$ cat src/rtl/freq_meter_pkg.sv
// Shared types and constants for the gated-window frequency meter.
package freq_meter_pkg;

  typedef enum logic [1:0] {
    IDLE  = 2'd0,
    COUNT = 2'd1,
    DONE  = 2'd2
  } state_e;

  // 1 ms window at 50 MHz
  localparam int unsigned GATE_CYCLES_DEFAULT = 50000;
  // Reference clock for converting a count to Hz: hz = count * SYS_CLK_HZ / GATE_CYCLES
  localparam int unsigned SYS_CLK_HZ = 50_000_000;

endpackage

$ cat src/rtl/sync_edge_detect.sv
// Synchronizes an asynchronous input and flags its rising edges.
// The previous-value flop tracks sync_out every cycle; load masks the edge on the arming cycle.
module sync_edge_detect #(
  parameter int unsigned SYNC_STAGES = 2
) (
  input  logic clk_50M,
  input  logic rst,
  input  logic load,
  input  logic async_in,
  output logic sync_out,
  output logic rise
);

  logic [SYNC_STAGES-1:0] sync_q;
  logic                   prev_q;

  always_ff @(posedge clk_50M) begin
    if (rst) begin
      sync_q <= '0;
      prev_q <= 1'b0;
    end else begin
      sync_q <= {sync_q[SYNC_STAGES-2:0], async_in};
      prev_q <= sync_q[SYNC_STAGES-1];
    end
  end

  assign sync_out = sync_q[SYNC_STAGES-1];
  assign rise     = sync_out & ~prev_q & ~load;

endmodule

$ cat src/rtl/freq_meter.sv
// Gated-window frequency meter: counts rising edges of sig_in over GATE_CYCLES
// clk_50M cycles per start request and reports a saturating count.
module freq_meter
  import freq_meter_pkg::*;
#(
  parameter int unsigned GATE_CYCLES = GATE_CYCLES_DEFAULT,
  parameter int unsigned CNT_W       = 16,
  parameter int unsigned SYNC_STAGES = 2
) (
  input  logic             clk_50M,
  input  logic             rst,
  input  logic             start,
  input  logic             sig_in,
  output logic             busy,
  output logic             done,
  output logic [CNT_W-1:0] edge_count,
  output logic             overflow
);

  localparam int unsigned GATE_W = $clog2(GATE_CYCLES + 1);

  state_e             state_q, state_d;
  logic [GATE_W-1:0]  gate_q, gate_d;
  logic [CNT_W-1:0]   work_q, work_d;
  logic               wovf_q, wovf_d;
  logic [CNT_W-1:0]   edge_count_q, edge_count_d;
  logic               overflow_q, overflow_d;
  logic               busy_q, busy_d;
  logic               done_q, done_d;
  logic               load;
  logic               rise;
  logic               unused_sig_s;

  // Only edges are counted here; the synchronized level is not needed
  sync_edge_detect #(
    .SYNC_STAGES(SYNC_STAGES)
  ) u_sync (
    .clk_50M (clk_50M),
    .rst     (rst),
    .load    (load),
    .async_in(sig_in),
    .sync_out(unused_sig_s),
    .rise    (rise)
  );

  always_ff @(posedge clk_50M) begin
    if (rst) begin
      state_q <= IDLE;
    end else begin
      state_q <= state_d;
    end
  end

  always_comb begin
    state_d = state_q;
    case (state_q)
      IDLE:    if (start) state_d = COUNT;
      COUNT:   if (gate_q == '0) state_d = DONE;
      DONE:    state_d = IDLE;
      default: state_d = IDLE;
    endcase
  end

  // Datapath next values and registered-output decode
  always_comb begin
    load         = 1'b0;
    gate_d       = gate_q;
    work_d       = work_q;
    wovf_d       = wovf_q;
    edge_count_d = edge_count_q;
    overflow_d   = overflow_q;
    case (state_q)
      IDLE: begin
        if (start) begin
          load   = 1'b1;
          gate_d = GATE_W'(GATE_CYCLES - 1);
          work_d = '0;
          wovf_d = 1'b0;
        end
      end
      COUNT: begin
        if (gate_q != '0) gate_d = gate_q - GATE_W'(1);
        if (rise) begin
          if (work_q == {CNT_W{1'b1}}) wovf_d = 1'b1;
          else                         work_d = work_q + CNT_W'(1);
        end
        // Publish on the edge that enters DONE, including this cycle's edge
        if (gate_q == '0) begin
          edge_count_d = work_d;
          overflow_d   = wovf_d;
        end
      end
      default: ;
    endcase
    busy_d = (state_d != IDLE);
    done_d = (state_d == DONE);
  end

  always_ff @(posedge clk_50M) begin
    if (rst) begin
      gate_q       <= '0;
      work_q       <= '0;
      wovf_q       <= 1'b0;
      edge_count_q <= '0;
      overflow_q   <= 1'b0;
      busy_q       <= 1'b0;
      done_q       <= 1'b0;
    end else begin
      gate_q       <= gate_d;
      work_q       <= work_d;
      wovf_q       <= wovf_d;
      edge_count_q <= edge_count_d;
      overflow_q   <= overflow_d;
      busy_q       <= busy_d;
      done_q       <= done_d;
    end
  end

  assign busy       = busy_q;
  assign done       = done_q;
  assign edge_count = edge_count_q;
  assign overflow   = overflow_q;

endmodule
$ cat config.mk
export PLATFORM = asap7
export DESIGN_NAME = freq_meter
export DESIGN_NICKNAME = d
export VERILOG_FILES = /design/src/rtl/freq_meter_pkg.sv /design/src/rtl/sync_edge_detect.sv /design/src/rtl/freq_meter.sv
export SDC_FILE = /design/constraint.sdc
export NUM_CORES = 1
export LEC_CHECK = 0
export ABC_AREA = 1
export BUFFER_PORTS_ARGS = -buffer_cell BUFx2_ASAP7_75t_R
export CAP_MARGIN = 40
export CORE_MARGIN = 0.75
export CORE_UTILIZATION = 25
export CORNER = TC
export DETAILED_ROUTE_END_ITERATION = 8
export GPL_TIMING_DRIVEN = 0
export PLACE_DENSITY = 0.41
export SLEW_MARGIN = 40
export SYNTH_ARGS = -nofsm -noshare
export SYNTH_HDL_FRONTEND = slang
export SYNTH_HIERARCHICAL = 1
export SYNTH_MINIMUM_KEEP_SIZE = 0
export SYNTH_SLANG_ARGS = --single-unit
$ cat constraint.sdc
# times in ps, capacitances in fF
create_clock -name clk_50M -period 312 [get_ports clk_50M]
set_input_delay 31.2 -clock clk_50M [delete_from_list [all_inputs] [get_ports clk_50M]]
set_output_delay 31.2 -clock clk_50M [all_outputs]
set_load 2 [all_outputs]
==> results.md <==
- Run status: completed
- Width of the die: 15.5 um
- Largest delay share family, worst path: simple AND/OR/NAND/NOR gates
- Wire length of the first global-routing pass: around 1600 um
- Most frequent cell on the critical path: NAND2x1_ASAP7_75t_R
- Data required time at the worst endpoint: 359 ps
- Post-detailed-placement cell area: 54.1 um^2
- Number of buffers created by CTS: 5
- Number of nets produced by synthesis: about 400
- Wire length per cell: 1.78 um
- Signal arrival time at the worst endpoint: 348 ps
- Bufs on Longest Clock Path: 2
- Register area: around 16 um^2
- Flop-to-flop setup slack: 11 ps
- Die Ht: 15.5 um
- Vias per std cell: 5.69
- Busiest layer in global routing: M2
- Biggest cell delay along the critical path: 71 ps
- First drt pass iteration count: 2
- DP Cell Count: 529
- Boundary pin count: 23
- Worst-path fanout max: 5
- Number of nets with antenna violations after detailed routing: 0
- Final number of hold-violating endpoints: 0
- Final-report setup violation count: 0
- Commonest non-fill, non-tap cell in the layout: NAND2x1_ASAP7_75t_R
- Remaining global-route overflow: 0
- Clock sinks: between 50 and 60
- Power density of the placed cells: approximately 8000 nW/um^2
- Global-route total usage across every layer: 5.24%
- LEAKAGE: 48.1 nW
- Sort of element at the end of the critical path: flop
- Setup_tns: 0 ps
- Largest net degree at the start of global routing: 17
- Area enclosed by the die boundary: 241 um^2
- Core Rows: 51
- Syn. warnings: 33
- Clock insertion delay at the later pin of the skew report: just over 60 ps
- Post-route standard cell area excluding fillers: between 50 and 60 um^2
- Fin worst setup slack: 11.2 ps
- Core area: 193 um^2
- # resized after CTS: 0
- Placement Setup Slack: -21.6 ps
- Headroom to the max-slew limit: 61.7%
- Initial standard-cell utilization of the core: 25.5%
- Filler instances: 919
- WP buf/inv: 0
- Total length of routed wires: between 900 and 1000 um
- Pin slew with the least headroom to its limit: approximately 120 ps
- DRC violation count after routing: 0
- M4 Use GR: approximately 1.2%
- Count of max-cap constraint violations: 0
- Clock transition at the register clock pins on the worst setup and hold paths after CTS: 32 ps
- Setup skew after layout: ~3.5 ps
- Area growth from synthesis to layout: 15.5%
- Number of max-slew violations in the final report: 0
- Unrepaired setup endpoints after global routing: yes
- Post-Synthesis Cells: 405
- Fraction of final layout cells sized beyond drive strength 1: 24.5%
- TritonCTS clock tree: done
- Port Buffer Count: 22
- Worst min path class: in -> reg
- IR Drop Worst-Case VDD: 2.03 mV
- Area of the mapped netlist: between 40 and 50 um^2
- M2 global-route usage: 11.6%
- Fin nets: 460
- Crit-path cells: NOR2x1, NAND2x1, NOR2x1, NAND2x1, AND2x2, XOR2x1, NAND2x1, AOI21x1
- Clock period minus final worst setup slack: 301 ps
- Post-route non-filler standard cell count: ~560
- Buffer cell driving the clock tree root: BUFx4_ASAP7_75t_R
- Total inserted antenna cells: 0
- Commonest non-fill, non-tap cells in the layout: 76 x NAND2x1_ASAP7_75t_R, 56 x DFFHQNx1_ASAP7_75t_R, 54 x NOR2x1_ASAP7_75t_R
- DRC violation total after the first TritonRoute iteration: 35
- Highest achievable clock rate: 3320 MHz
- Hpwl dp: 747 um
- Routability congestion estimate: approximately 0.51
- Vias in the first global route: 3055
- Slowest library cell on the worst path: DFFHQNx1_ASAP7_75t_R
- Final clock period utilization by the worst path: just under 100%
- Total chip power: 0.000452 W
- Crit Path Category: reg -> reg
- GRT M3 Usage: 11.1%
- Mean instance size in the synthesized netlist: 0.121 um^2
- DR vias: 3182
- Count of H-tree levels built during CTS: 2
- Area of combinational cells with multiple inputs: 29.3 um^2
- Crit path launch type: flop
-- per-stage QoR --
stage | hold slack [ps] | util (%)
floorplan | 26.7 | -
global placement | 48.5 | 28.1
detailed placement | 48.8 | 28.1
CTS | 10.3 | 28.9
global route | 12.5 | 29.5
finish | 13.0 | 29.5
-- worst reg2reg max path, stage delays in order, from the launching register on --
cell and delay (ps):
DFFHQNx1_ASAP7_75t_R 71, NOR2x1_ASAP7_75t_R 36, NAND2x1_ASAP7_75t_R 33, NOR2x1_ASAP7_75t_R 28
NAND2x1_ASAP7_75t_R 30, AND2x2_ASAP7_75t_R 33, XOR2x1_ASAP7_75t_R 30, NAND2x1_ASAP7_75t_R 14
AOI21x1_ASAP7_75t_R 13
-- final cells by class --
type                       count  area share (%)
buffer                        14            2.24
clock buffer                   7            1.31
clock inverter                 1           0.128
inverter                      56            4.50
multi-input combinational    279            51.7
sequential                    56            28.8
tap                          102            5.24
timing repair buffer          44            6.12
-- flip-flops by register name (all words and copies together), names as in the netlist --
| name | count |
|---|---|
| overflow | 1 |
| work_q | 16 |
| u_sync/prev_q | 1 |
| u_sync/sync_q | 2 |
| edge_count | 16 |
| wovf_q | 1 |
| gate_q | 16 |
| state_q | 2 |
| busy | 1 |
-- metal layers --
layer / wire length [um] / up-vias
M5: 19 / 0
M4: 28 / 17
M7: 0 / -
M6: 0 / 0
M3: 506 / 64
M1: - / 1359
M2: 441 / 1742
-- path summary, 6_finish.rpt --
path | start | endpoint | cells past startpoint
hold reg to reg | u_sync/sync_q[0] | u_sync/sync_q[1] | 1
setup reg to reg | work_q[6] | edge_count[1] | 8
hold / removal | rst | u_sync/sync_q[1] | 4
setup / recovery | work_q[6] | edge_count[1] | 8
-- report_power, final --
part	leakage [nW]	internal [W]	switching, W
Clock	0.946	0.0000424	0.0000715
Sequential	12.4	0.000223	0.0000110
Combinational	34.8	0.0000408	0.0000628
-- repair_timing --
item / CTS / global route
hold buffers: 4 / 0
hold endpoints to repair: 3 / 0
endpoints found under the setup margin: 19 / 22
setup buffers: 5 / 13
pin swaps: 2 / 5
Power figures use the tool's default switching activity.
